## src/rtl/cpu_ser_src_if.sv

```systemverilog
// rtl/cpu_ser_src_if.sv - producer and CPU strobe/status bundle for cpu_ser_src
interface cpu_ser_src_if #(
  parameter int W = 32
);
  logic [W-1:0] in_data;
  logic         in_valid;
  logic         in_ready;
  logic         load;
  logic         rd_bit;
  logic         clr;
  logic         ser;
  logic [15:0]  status;

  modport master (
    output in_data, in_valid, load, rd_bit, clr,
    input  in_ready, ser, status
  );

  modport slave (
    input  in_data, in_valid, load, rd_bit, clr,
    output in_ready, ser, status
  );
endinterface

```

## src/rtl/cpu_ser_src.sv

```systemverilog
// rtl/cpu_ser_src.sv - FIFO-buffered MSB-first serial source for the CPU rdBit path
// Optional macro SER_SRC_OVF_DROP_EN: never stall the producer, drop pushes while full and flag ovf.
module cpu_ser_src #(
  parameter int W     = 32,
  parameter int DEPTH = 4
) (
  input  logic          clk,
  input  logic          rst_n,
  cpu_ser_src_if.slave  bus
);
  localparam int AW = $clog2(DEPTH);

  typedef enum logic {
    ST_IDLE  = 1'b0,
    ST_SHIFT = 1'b1
  } sr_state_t;

  logic [W-1:0]  r_mem [DEPTH];
  logic [AW-1:0] r_wr_ptr;
  logic [AW-1:0] r_rd_ptr;
  logic [3:0]    r_count;
  logic [W-1:0]  r_sr;
  logic [5:0]    r_bits_left;
  logic          r_unf;

  logic          w_full;
  logic          w_empty;
  logic          w_push;
  logic          w_pop;
  logic          w_ovf;
  sr_state_t     w_state;
  logic [W-1:0]  w_sr_nxt;
  logic [5:0]    w_bits_nxt;
  logic [3:0]    w_count_nxt;

  assign w_full  = (r_count == 4'(DEPTH));
  assign w_empty = (r_count == 4'd0);
  // A full FIFO refuses a push even when a pop frees a slot in the same cycle.
  assign w_push  = bus.in_valid && !w_full;
  assign w_pop   = bus.load && !w_empty;
  assign w_state = (r_bits_left == 6'd0) ? ST_IDLE : ST_SHIFT;

`ifdef SER_SRC_OVF_DROP_EN
  logic r_ovf;

  assign bus.in_ready = 1'b1;
  assign w_ovf        = r_ovf;

  always_ff @(posedge clk or negedge rst_n) begin
    if (!rst_n) begin
      r_ovf <= 1'b0;
    end else if (bus.in_valid && w_full) begin
      r_ovf <= 1'b1;
    end else if (bus.clr) begin
      r_ovf <= 1'b0;
    end
  end
`else
  assign bus.in_ready = !w_full;
  assign w_ovf        = 1'b0;
`endif

  always_ff @(posedge clk) begin
    if (w_push) begin
      r_mem[r_wr_ptr] <= bus.in_data;
    end
  end

  always_comb begin
    w_count_nxt = r_count;
    case ({w_push, w_pop})
      2'b10:   w_count_nxt = r_count + 4'd1;
      2'b01:   w_count_nxt = r_count - 4'd1;
      default: w_count_nxt = r_count;
    endcase
  end

  // Load takes priority over rd_bit; an unfinished word is simply overwritten.
  always_comb begin
    w_sr_nxt   = r_sr;
    w_bits_nxt = r_bits_left;
    if (bus.load) begin
      if (!w_empty) begin
        w_sr_nxt   = r_mem[r_rd_ptr];
        w_bits_nxt = 6'(W);
      end else begin
        w_sr_nxt   = '0;
        w_bits_nxt = 6'd0;
      end
    end else if (bus.rd_bit) begin
      w_sr_nxt = {r_sr[W-2:0], 1'b0};
      if (w_state == ST_SHIFT) begin
        w_bits_nxt = r_bits_left - 6'd1;
      end
    end
  end

  always_ff @(posedge clk or negedge rst_n) begin
    if (!rst_n) begin
      r_wr_ptr    <= '0;
      r_rd_ptr    <= '0;
      r_count     <= 4'd0;
      r_sr        <= '0;
      r_bits_left <= 6'd0;
    end else begin
      if (w_push) begin
        r_wr_ptr <= r_wr_ptr + AW'(1);
      end
      if (w_pop) begin
        r_rd_ptr <= r_rd_ptr + AW'(1);
      end
      r_count     <= w_count_nxt;
      r_sr        <= w_sr_nxt;
      r_bits_left <= w_bits_nxt;
    end
  end

  // A set in the same cycle as clr wins.
  always_ff @(posedge clk or negedge rst_n) begin
    if (!rst_n) begin
      r_unf <= 1'b0;
    end else if (bus.load && w_empty) begin
      r_unf <= 1'b1;
    end else if (bus.clr) begin
      r_unf <= 1'b0;
    end
  end

  assign bus.ser    = r_sr[W-1];
  assign bus.status = {r_unf, w_ovf, r_bits_left, 4'b0000, r_count};
endmodule

```

## src/flat_wrapper.sv

```systemverilog
// flat-port wrapper written by rule: the top's interface ports become plain ports
module cpu_ser_src_flat 
#(
  parameter int W     = 32,
  parameter int DEPTH = 4
)
  (clk, rst_n, bus_in_data, bus_in_valid, bus_load, bus_rd_bit, bus_clr, bus_in_ready, bus_ser, bus_status);
  cpu_ser_src_if #(.W(W)) bus_i ();
  input  logic clk;
  input  logic rst_n;
  input wire logic [$bits(bus_i.in_data)-1:0] bus_in_data;
  input wire logic [$bits(bus_i.in_valid)-1:0] bus_in_valid;
  input wire logic [$bits(bus_i.load)-1:0] bus_load;
  input wire logic [$bits(bus_i.rd_bit)-1:0] bus_rd_bit;
  input wire logic [$bits(bus_i.clr)-1:0] bus_clr;
  output wire logic [$bits(bus_i.in_ready)-1:0] bus_in_ready;
  output wire logic [$bits(bus_i.ser)-1:0] bus_ser;
  output wire logic [$bits(bus_i.status)-1:0] bus_status;
  assign bus_i.in_data = bus_in_data;
  assign bus_i.in_valid = bus_in_valid;
  assign bus_i.load = bus_load;
  assign bus_i.rd_bit = bus_rd_bit;
  assign bus_i.clr = bus_clr;
  assign bus_in_ready = bus_i.in_ready;
  assign bus_ser = bus_i.ser;
  assign bus_status = bus_i.status;
  cpu_ser_src #(.W(W), .DEPTH(DEPTH)) u_core (.clk(clk), .rst_n(rst_n), .bus(bus_i));
endmodule
```

## config.mk

```make
export PLATFORM = asap7
export DESIGN_NAME = cpu_ser_src_flat
export DESIGN_NICKNAME = d
export VERILOG_FILES = /design/src/rtl/cpu_ser_src_if.sv /design/src/rtl/cpu_ser_src.sv /design/src/flat_wrapper.sv
export SDC_FILE = /design/constraint.sdc
export NUM_CORES = 1
export LEC_CHECK = 0
export BUFFER_PORTS_ARGS = -buffer_cell BUFx2_ASAP7_75t_R
export CORE_ASPECT_RATIO = 1.5
export CORE_UTILIZATION = 55
export CORNER = TC
export DETAILED_ROUTE_END_ITERATION = 8
export PLACE_DENSITY = 0.86
export RECOVER_POWER = 25
export SLEW_MARGIN = 30
export SYNTH_ARGS = -nofsm -noshare
export SYNTH_HDL_FRONTEND = slang
export SYNTH_SLANG_ARGS = --single-unit
```

## constraint.sdc

```tcl
# times in ps, capacitances in fF
create_clock -name clk -period 314 [get_ports clk]
set_input_delay 78.5 -clock clk [delete_from_list [all_inputs] [get_ports clk]]
set_output_delay 78.5 -clock clk [all_outputs]
set_load 0.5 [all_outputs]
```

# Yosys cells after proc, flatten, opt, wreduce, memory -nomap -nowiden

Memory sizes are Yosys's and may differ from the RTL's.
Index checks and enable logic that the tools add are counted.

Output and inout bits: 18
RAM bits: 128
Memories: 1
Register bits: 47
Logic and storage cells: 39
Bits of input ports: 38

Memory list:

| name         | depth | bits a word | rd ports | clocked after memory_dff | wr ports | line              | text |
|---|---|---|---|---|---|---|---|
| u_core.r_mem | 4     | 32          | 1        | 0                        | 1        | cpu_ser_src.sv:18 | `logic [W-1:0] r_mem [DEPTH];` |

Mux-type cells: 12
$add $sub $neg: 5
Reduce and logical (&&, ||, !) cells: 11
Eq/ne operators: 4

Operator list:

| cell                | count |
|---|---|
| $mux 32             | 3 |
| $mux 6              | 4 |
| $pmux 4 s2          | 1 |
| $logic_not 6->1     | 1 |
| $reduce_bool 2->1   | 3 |
| $sub 6x1->6 const B | 1 |
| $add 2x1->2 const B | 2 |
| $add 4x1->4 const B | 1 |
| $eq 4x3->1 const B  | 1 |
| $logic_not 4->1     | 1 |
| $mux 1              | 4 |
| $sub 4x1->4 const B | 1 |
| $logic_and 1x1->1   | 3 |
| $eq 2x1->1 const B  | 1 |
| $eq 2x2->1 const B  | 1 |
| $logic_not 1->1     | 2 |
| $ne 2x2->1 const B  | 1 |
| $reduce_and 2->1    | 1 |

# Longest topological paths before layout

Gate-level depths: netlist of run 1.

Depth after elaboration: 5
Mapped depth: 9

# Worst setup path after synthesis of run 1

Ideal clock, no wire load.

Path kind: register to register
Start: reg u_core.r_count[1]
End: reg u_core.r_count[1]
Slack: -15.6 ps
Data required time: 289.2 ps
Clock period less this slack: 329.6 ps
Stages on the path, launching flop included: 7
Path buffers: 0
Arrival: 304.8 ps
Cells stage by stage: DFFASRHQNx1 -> AND3x1 -> AO21x1 -> NOR2x1 -> FAx1 -> OR5x1 -> OAI21x1

Longest elaborated chain between the ends: 5
Elaborated cells between the ends (all ways): 12
Classes of those cells: add/sub (2); eq/ne (3); mux (1); reduce/logical (6)

Ends and longest elaborated chain:

| item                                            | line                                 | text |
|---|---|---|
| from (decl)                                     | cpu_ser_src.sv:21                    | `logic [3:0] r_count;` |
| from (signal assigned)                          | cpu_ser_src.sv:112                   | `r_count <= w_count_nxt;` |
| $eq 4x3->1 or $logic_not 4->1 (tied branches)   | cpu_ser_src.sv:36, cpu_ser_src.sv:37 |  |
| $logic_not 1->1 (on tied branches)              | cpu_ser_src.sv:39, cpu_ser_src.sv:40 |  |
| $logic_and 1x1->1 (on tied branches)            | cpu_ser_src.sv:39, cpu_ser_src.sv:40 |  |
| $eq 2x1->1 or $eq 2x2->1 (tied branches)        | cpu_ser_src.sv:71                    | `case ({w_push, w_pop})` |
| $pmux 4 s2 or $reduce_bool 2->1 (tied branches) | -                                    |  |

Several ways; a longest one is shown, not always the timed one.
A chain may end at the register's enable or synchronous reset.

# Final worst setup path of run 1

Start: reg u_core.r_count[3]
End: reg u_core.r_count[1]

The elaborated chain is that of the path after synthesis.

==> parameters.txt, run 1 <==
Parameter                              Value

STA
  Tcrit/Tclk final ... 0.982
  Relative slew slack ... 0.516
  Minimum clock period after layout ... 308 ps
  Count of final max-slew check failures ... 0
  Final setup violation count ... 0
  Unrepaired setup endpoints after global routing ... true
  Highest clock rate ... 3240 MHz
  Final Hold Fails ... 0
  Actual slew at the worst max-slew pin ... 155 ps
  Post-Route Skew ... 6.21 ps

Route
  Count of vias placed by the detailed router ... 8320
  DRC viols ... 0
  Total detailed-routing wirelength ... 2250 um
  Antenna Violating Nets Remaining ... 0
  Routed via count divided by cell count ... 7.02
  Detailed Routing Iterations Pass 1 ... 4
  Post-detailed-route wirelength per cell ... 1.90 um
  Initial detailed-routing violation count ... 156

Global route
  Largest net degree at the start of global routing ... 130
  Total global routing track utilization ... 0.0958
  Total overflow reported by the global router ... 0
  Number of global-route vias before repair ... 7818
  Global-route wire length before repair ... 3660 um

Pwr
  Ratio of total power to cell area ... 26600 nW/um2
  Maximum vdd ir drop ... 10800 uV
  Overall power consumption ... 3630 uW
  Leakage power figure ... 0.104 uW

Place
  Port bufs ... 50
  Cell count after placement ... 1146
  Half-perimeter wire length after detailed placement ... 1410 um
  Placer congestion estimate ... 0.541

Floorplan
  Placeable Area ... 225 um2
  Die width ... 14.3 um
  Die Area ... 293 um2
  Boundary Pins ... 56
  Effective utilization at floorplan ... 0.555
  Die Height ... 20.5 um
  Number of placement rows ... 68

Worst setup path
  Ordered list of cells on the worst path ... BUFx3 -> NAND3x2 -> OA21x2 -> NOR2x2 -> FAx1 -> OR5x1 -> OAI21x1
  Largest incremental delay on the critical path ... 70 ps
  Crit path max fanout ... 4
  Critical Setup Path Class ... reg -> reg
  Kind of capture point of the worst setup path ... flop
  Required time worst endpoint ... 383 ps
  Kind of launch point of the worst setup path ... flop
  CP max stage cell ... FAx1_ASAP7_75t_R
  Data arrival, critical path ... 377 ps

Cells and area
  Number of diodes ... 0
  Layout overhead on the synthesized area ... 9.42%
  Final Non-Filler Cells ... 1186
  Proportion of layout cells with a drive suffix above 1 ... 0.301
  Fill cell count ... 1104
  Nets ... 1076

Clock tree
  Clock Sinks ... 175
  Number of H-tree levels ... 4
  TritonCTS clock tree ... done
  Clock transition at the register clock pins on the worst setup and hold paths after CTS ... 16 ps
  Clock network latency to the later pin of the worst-skew pair ... 86 ps
  CTS buffer count ... 17
  Clock root buffer ... BUFx4_ASAP7_75t_R
  Clk buf depth ... 2

Synthesis
  Yosys top cell by area ... DFFHQNx1_ASAP7_75t_R
  Number of warnings reported in the yosys synthesis log ... 1
  Synth unique cells ... 34
  Sequential-to-total area share from yosys stat ... 0.441
  Mean area per synthesized cell ... 0.131 um2
  Share of Yosys cell area claimed by the top area cell type ... 0.299
  Cells after Synth ... 955
  Mapped cell area ... 125 um2
  Number of synthesized register bits ... 175
  Synth area leaders ... DFFHQNx1_ASAP7_75t_R, DFFASRHQNx1_ASAP7_75t_R, NAND2x1_ASAP7_75t_R

Status
  Run status ... finished, final reports clean

Worst hold path
  Hold/Removal Path Class ... in -> async

Job
  Maxcap violations ... 0
==> area by class of cell <==
| class | count | area, um2 | share of cell area |
|---|---|---|---|
| multi-input cells | 580 | 56.2 | 0.411 |
| flip-flops and latches | 175 | 55.1 | 0.403 |
| repair buffers | 93 | 8.38 | 0.0613 |
| inverters | 118 | 5.22 | 0.0382 |
| clock buffers | 27 | 5.09 | 0.0372 |
| well taps | 136 | 3.97 | 0.0290 |
| tie cells | 52 | 2.27 | 0.0166 |
| clock inverters | 5 | 0.437 | 0.00320 |
==> flip-flops by register name, summed over array words and instances, names as in the netlist <==
name / cells
u_core.r_mem: 128
u_core.r_sr: 32
u_core.r_bits_left: 6
u_core.r_count: 4
u_core.r_rd_ptr: 2
u_core.r_wr_ptr: 2
u_core.r_unf: 1
==> synth_stat cells <==
library cell,n
FAx1_ASAP7_75t_R,1
INVx1_ASAP7_75t_R,118
AND3x1_ASAP7_75t_R,69
AND4x2_ASAP7_75t_R,1
BUFx6f_ASAP7_75t_R,17
OR2x2_ASAP7_75t_R,2
AO21x2_ASAP7_75t_R,86
BUFx4f_ASAP7_75t_R,1
AO32x1_ASAP7_75t_R,29
OR3x1_ASAP7_75t_R,6
AO21x1_ASAP7_75t_R,81
NAND3x2_ASAP7_75t_R,1
BUFx3_ASAP7_75t_R,14
BUFx12f_ASAP7_75t_R,7
TIEHIx1_ASAP7_75t_R,1
DFFHQNx1_ASAP7_75t_R,128
XNOR2x2_ASAP7_75t_R,4
AND2x2_ASAP7_75t_R,3
AOI21x1_ASAP7_75t_R,2
AND4x1_ASAP7_75t_R,2
DFFASRHQNx1_ASAP7_75t_R,47
BUFx2_ASAP7_75t_R,41
TIELOx1_ASAP7_75t_R,1
NOR2x1_ASAP7_75t_R,73
OAI21x1_ASAP7_75t_R,2
OR4x1_ASAP7_75t_R,1
XOR2x2_ASAP7_75t_R,1
NAND2x1_ASAP7_75t_R,127
NAND3x1_ASAP7_75t_R,1
OR5x1_ASAP7_75t_R,1
NAND2x2_ASAP7_75t_R,2
AOI211x1_ASAP7_75t_R,1
OA21x2_ASAP7_75t_R,39
OA211x2_ASAP7_75t_R,45
==> cells in the final DEF, fill, tap and decap left out, types with 2 or more instances in the layout <==
master                   count
XNOR2x2_ASAP7_75t_R          4
NOR2x1_ASAP7_75t_R          72
INVx1_ASAP7_75t_R          115
BUFx8_ASAP7_75t_R            2
DFFASRHQNx1_ASAP7_75t_R     47
TIEHIx1_ASAP7_75t_R         47
INVx4_ASAP7_75t_R            3
BUFx3_ASAP7_75t_R           31
INVx2_ASAP7_75t_R            2
BUFx10_ASAP7_75t_R          23
OA211x2_ASAP7_75t_R         45
DFFHQNx1_ASAP7_75t_R       128
AND4x1_ASAP7_75t_R           2
AND2x2_ASAP7_75t_R           3
AO21x1_ASAP7_75t_R          81
INVx3_ASAP7_75t_R            2
AO32x1_ASAP7_75t_R          29
OR3x1_ASAP7_75t_R            6
BUFx6f_ASAP7_75t_R           9
OA21x2_ASAP7_75t_R          39
NAND2x2_ASAP7_75t_R          4
TIELOx1_ASAP7_75t_R          5
AO21x2_ASAP7_75t_R          86
NAND2x1_ASAP7_75t_R        125
OR2x2_ASAP7_75t_R            2
AND3x1_ASAP7_75t_R          68
BUFx2_ASAP7_75t_R           53
OAI21x1_ASAP7_75t_R          2
AOI21x1_ASAP7_75t_R          2
==> power by group <==
part           total (uW)  internal, uW  switching [uW]
clock                 580           337             243
combinational        1610           870             741
sequential           1440          1220             226
==> critical path, delay by kind of cell, from the launching register on <==
family	cells	cell delay, ps
AO/OA/AOI/OAI	2	39
buffers and inverters	1	30
AND/OR/NAND/NOR	3	87
adder cells (fa/ha/maj)	1	70
flip-flops	1	66
==> worst paths after layout <==
path | from | end | slack (ps) | depth (start not counted)
min in group clk | bus_clr | u_core.r_unf | 15 | 3
max | u_core.r_count[3] | u_core.r_count[1] | 6 | 7
min reg2reg | u_core.r_mem[2][31] | u_core.r_mem[2][31] | 65 | 2
min | rst_n | u_core.r_unf | 11 | 2
max reg2reg | u_core.r_count[3] | u_core.r_count[1] | 6 | 7
max in group asynchronous | rst_n | u_core.r_sr[26] | 179 | 3
==> kinds of logic after synthesis <==
logic type	count (synthesis)	share of synthesized area
xor+xnor	5	0.00642
fa+ha+maj	1	0.00163
other cells	2	0.000700
compound gates	285	0.233
buf+inv	198	0.111
flops	175	0.441
simple gates	289	0.206
==> per-stage QoR <==
stage / utilization / hold WS [ps] / setup slack (ps) / setup TNS (ps) / instance area (um2)
global route: 0.607 / 7.61 / -2.92 / -2.92 / 137
detailed placement: 0.579 / 65.1 / -3.29 / -3.29 / 130
global placement: 0.579 / 64.5 / 3.75 / 0 / 130
CTS: 0.606 / 9.87 / -18.2 / -18.2 / 136
floorplan: - / 57.3 / -5.26 / -5.26 / 127
finish: 0.607 / 11.2 / 5.57 / 0 / 137
==> metal layers <==
metal | track usage | vias to the layer above | routed length (um)
M2 | 0.198 | 4500 | 737
M5 | 0.0254 | 0 | 60
M1 | - | 3263 | -
M6 | 0 | 0 | 0
M3 | 0.217 | 500 | 1220
M4 | 0.0226 | 57 | 231
M7 | 0 | - | 0
==> repair_timing <==
item / CTS / global route
setup buffers: 4 / 4
pin swaps: 1 / 4
hold buffers: 1 / 0
setup endpoints to repair: 4 / 14
gates resized for setup: 4 / 6
endpoints found under the hold margin: 14 / 0
No activity file was read; power rests on OpenSTA's default activity.
==> inputs of run 2 (changes only) <==
--- a/config.mk
+++ b/config.mk
@@ -10,8 +10,8 @@
 export CORE_UTILIZATION = 55
 export CORNER = TC
 export DETAILED_ROUTE_END_ITERATION = 8
-export PLACE_DENSITY = 0.86
-export RECOVER_POWER = 25
+export PLACE_DENSITY = 0.78
+export RECOVER_POWER = 50
 export SLEW_MARGIN = 30
 export SYNTH_ARGS = -nofsm -noshare
 export SYNTH_HDL_FRONTEND = slang
==> parameters.txt, run 2 (same netlist as run 1, synthesis figures left out) <==
Parameter                              Value

Pwr
  Maximum vdd ir drop ... 8980 uV (was 10800 uV)
  Leakage power figure ... 0.103 uW (was 0.104 uW)
  Overall power consumption ... 3600 uW (was 3630 uW)
  Ratio of total power to cell area ... 26400 nW/um2 (was 26600 nW/um2)

Global route
  Total overflow reported by the global router ... 0 (unchanged)
  Number of global-route vias before repair ... 7621 (was 7818)
  Largest net degree at the start of global routing ... 106 (was 130)
  Global-route wire length before repair ... 3580 um (was 3660 um)
  Total global routing track utilization ... 0.0940 (was 0.0958)

Cells and area
  Post-route cell area ... 136 um2 (was 137 um2)
  Share of the core filled with cells ... 0.605 (was 0.607)
  Layout overhead on the synthesized area ... 9.07% (was 9.42%)
  Biggest registers after layout ... u_core.r_mem (128), u_core.r_sr (32), u_core.r_bits_left (6) (unchanged)
  Proportion of layout cells with a drive suffix above 1 ... 0.299 (was 0.301)
  Nets ... 1076 (unchanged)
  Flip-flop count of the largest register after layout ... 128 (unchanged)
  Register with the most flip-flops ... u_core.r_mem (unchanged)
  Most frequent standard cell in the layout excluding fill and tap cells ... DFFHQNx1_ASAP7_75t_R (unchanged)
  Number of diodes ... 0 (unchanged)
  Most frequent cells in the layout ... DFFHQNx1_ASAP7_75t_R, NAND2x1_ASAP7_75t_R, INVx1_ASAP7_75t_R, AO21x2_ASAP7_75t_R, AO21x1_ASAP7_75t_R (unchanged)

Job
  Maxcap violations ... 0 (unchanged)

Clock tree
  Hold_buf cts ... 0 (was 1)
  Clk buf depth ... 2 (unchanged)
  Clock root buffer ... BUFx4_ASAP7_75t_R (unchanged)
  TritonCTS clock tree ... done (unchanged)
  Clock transition at the register clock pins on the worst setup and hold paths after CTS ... 16 ps (about the same)
  Number of H-tree levels ... 4 (unchanged)
  Clock Sinks ... 175 (unchanged)
  CTS buffer count ... 17 (unchanged)
  Clock network latency to the later pin of the worst-skew pair ... 86 ps (about the same)

STA
  Actual slew at the worst max-slew pin ... 152 ps (was 155 ps)
  Post-Route Skew ... 5.64 ps (was 6.21 ps)
  Relative slew slack ... 0.526 (was 0.516)
  Count of final max-slew check failures ... 0 (unchanged)
  Highest clock rate ... 3200 MHz (was 3240 MHz)
  Tcrit/Tclk final ... 0.996 (was 0.982)
  Minimum clock period after layout ... 313 ps (was 308 ps)
  Final Hold Fails ... 0 (unchanged)
  Final setup violation count ... 0 (unchanged)
  Unrepaired setup endpoints after global routing ... true (unchanged)

Route
  Post-detailed-route wirelength per cell ... 1.85 um (was 1.90 um)
  Detailed Routing Iterations Pass 1 ... 4 (unchanged)
  DRC viols ... 0 (unchanged)
  M2 Wirelength ... 774 um (was 737 um)
  Antenna Violating Nets Remaining ... 0 (unchanged)
  Detailed-routed wire length on M4 ... 183 um (was 231 um)
  Routed via count divided by cell count ... 6.92 (was 7.02)
  Count of vias placed by the detailed router ... 8204 (was 8320)
  Total detailed-routing wirelength ... 2190 um (was 2250 um)
  M3 wire length ... 1170 um (was 1220 um)
  Initial detailed-routing violation count ... 245 (was 156)

Floorplan
  Number of placement rows ... 68 (unchanged)
  Effective utilization at floorplan ... 0.555 (unchanged)
  Placeable Area ... 225 um2 (unchanged)
  Die Area ... 293 um2 (unchanged)
  Boundary Pins ... 56 (unchanged)
  Die Height ... 20.5 um (unchanged)
  Die width ... 14.3 um (unchanged)

Worst setup path
  Critical Path Source ... u_core.r_count[1] (was u_core.r_count[3])
  CP max stage cell ... FAx1_ASAP7_75t_R (unchanged)
  Required time worst endpoint ... 383 ps (about the same)
  Kind of launch point of the worst setup path ... flop (unchanged)
  Data arrival, critical path ... 382 ps (was 377 ps)
  Critical Setup Path Class ... reg -> reg (unchanged)
  Kind of capture point of the worst setup path ... flop (unchanged)
  Worst reg2reg path startpoint ... u_core.r_count[1] (was u_core.r_count[3])
  Reg2Reg Depth ... 7 (unchanged)
  Largest incremental delay on the critical path ... 76 ps (was 70 ps)
  Slack of the worst reg-to-reg path ... 1 ps (was 6 ps)
  Reg-to-Reg End ... u_core.r_count[1] (unchanged)
  Crit path max fanout ... 5 (was 4)
  Ordered list of cells on the worst path ... BUFx3 -> NAND3x2 -> OA21x2 -> NOR2x2 -> FAx1 -> OR5x1 -> OAI21x1 (unchanged)

Place
  Half-perimeter wire length after detailed placement ... 1400 um (was 1410 um)
  Port bufs ... 50 (unchanged)
  Placement-stage cell area ... 130 um2 (about the same)
  Placer congestion estimate ... 0.529 (was 0.541)

Status
  Run status ... finished, final reports clean (unchanged)

Worst hold path
  Hold/Removal Path Class ... in -> async (unchanged)
## run 2: power breakdown
group | internal, uW | switching (uW) | leakage (uW)
registers | 1220 | 219 | 0.0374
clock network | 314 | 246 | 0.00755
logic | 873 | 736 | 0.0585
total | 2400 | 1200 | 0.103
## run 2: metal layers
layer  part of all wire  track usage
M2                 0.35        0.200
M3                 0.54        0.209
M4                0.084       0.0207
M5                0.026       0.0257
M6                    0            0
M7                    0            0
## run 2: critical path, delay by kind of cell (launching register included)
| family | cells | cell delay (ps) |
|---|---|---|
| compound gates | 2 | 38 |
| buf+inv | 1 | 30 |
| flops | 1 | 71 |
| simple gates | 3 | 80 |
| fa+ha+maj | 1 | 76 |
## run 2: worst max path at each step
stage                                    to  slack, ps  depth (start not counted)
after floorplan           u_core.r_count[1]         -5                          6
after global placement    u_core.r_count[1]          2                          6
after detailed placement  u_core.r_count[1]         -3                          6
after CTS                 u_core.r_count[1]          2                          7
after global routing      u_core.r_count[1]         -7                          7
final                     u_core.r_count[1]          1                          7
## run 2: final cells by class
type                            count  area (um2)
Multi-Input combinational cell    580        56.1
Clock inverter                      7       0.569
Inverter                          118        5.21
Timing Repair Buffer               93        8.33
Tie cell                           52        2.27
Clock buffer                       25        4.71
Sequential cell                   175        55.1
Fill cell                        1207        88.8
Tap cell                          136        3.97
## run 2: what timing repair did
action	CTS	global route
pin swaps	1	5
setup buffers	4	4
endpoints found under the setup margin	4	3
gates resized for setup	4	1
## run 2: stage by stage
step	TNS (ps)	hold slack (ps)	setup WS (ps)	cells
detailed placement	-3.39	64.7	-3.39	1147
CTS	0	4.13	2.42	1182
global placement	0	64.5	2.12	1147
floorplan	-5.26	57.3	-5.26	1005
global route	-10.1	1.07	-7.16	1186
finish	0	3.37	1.21	1186
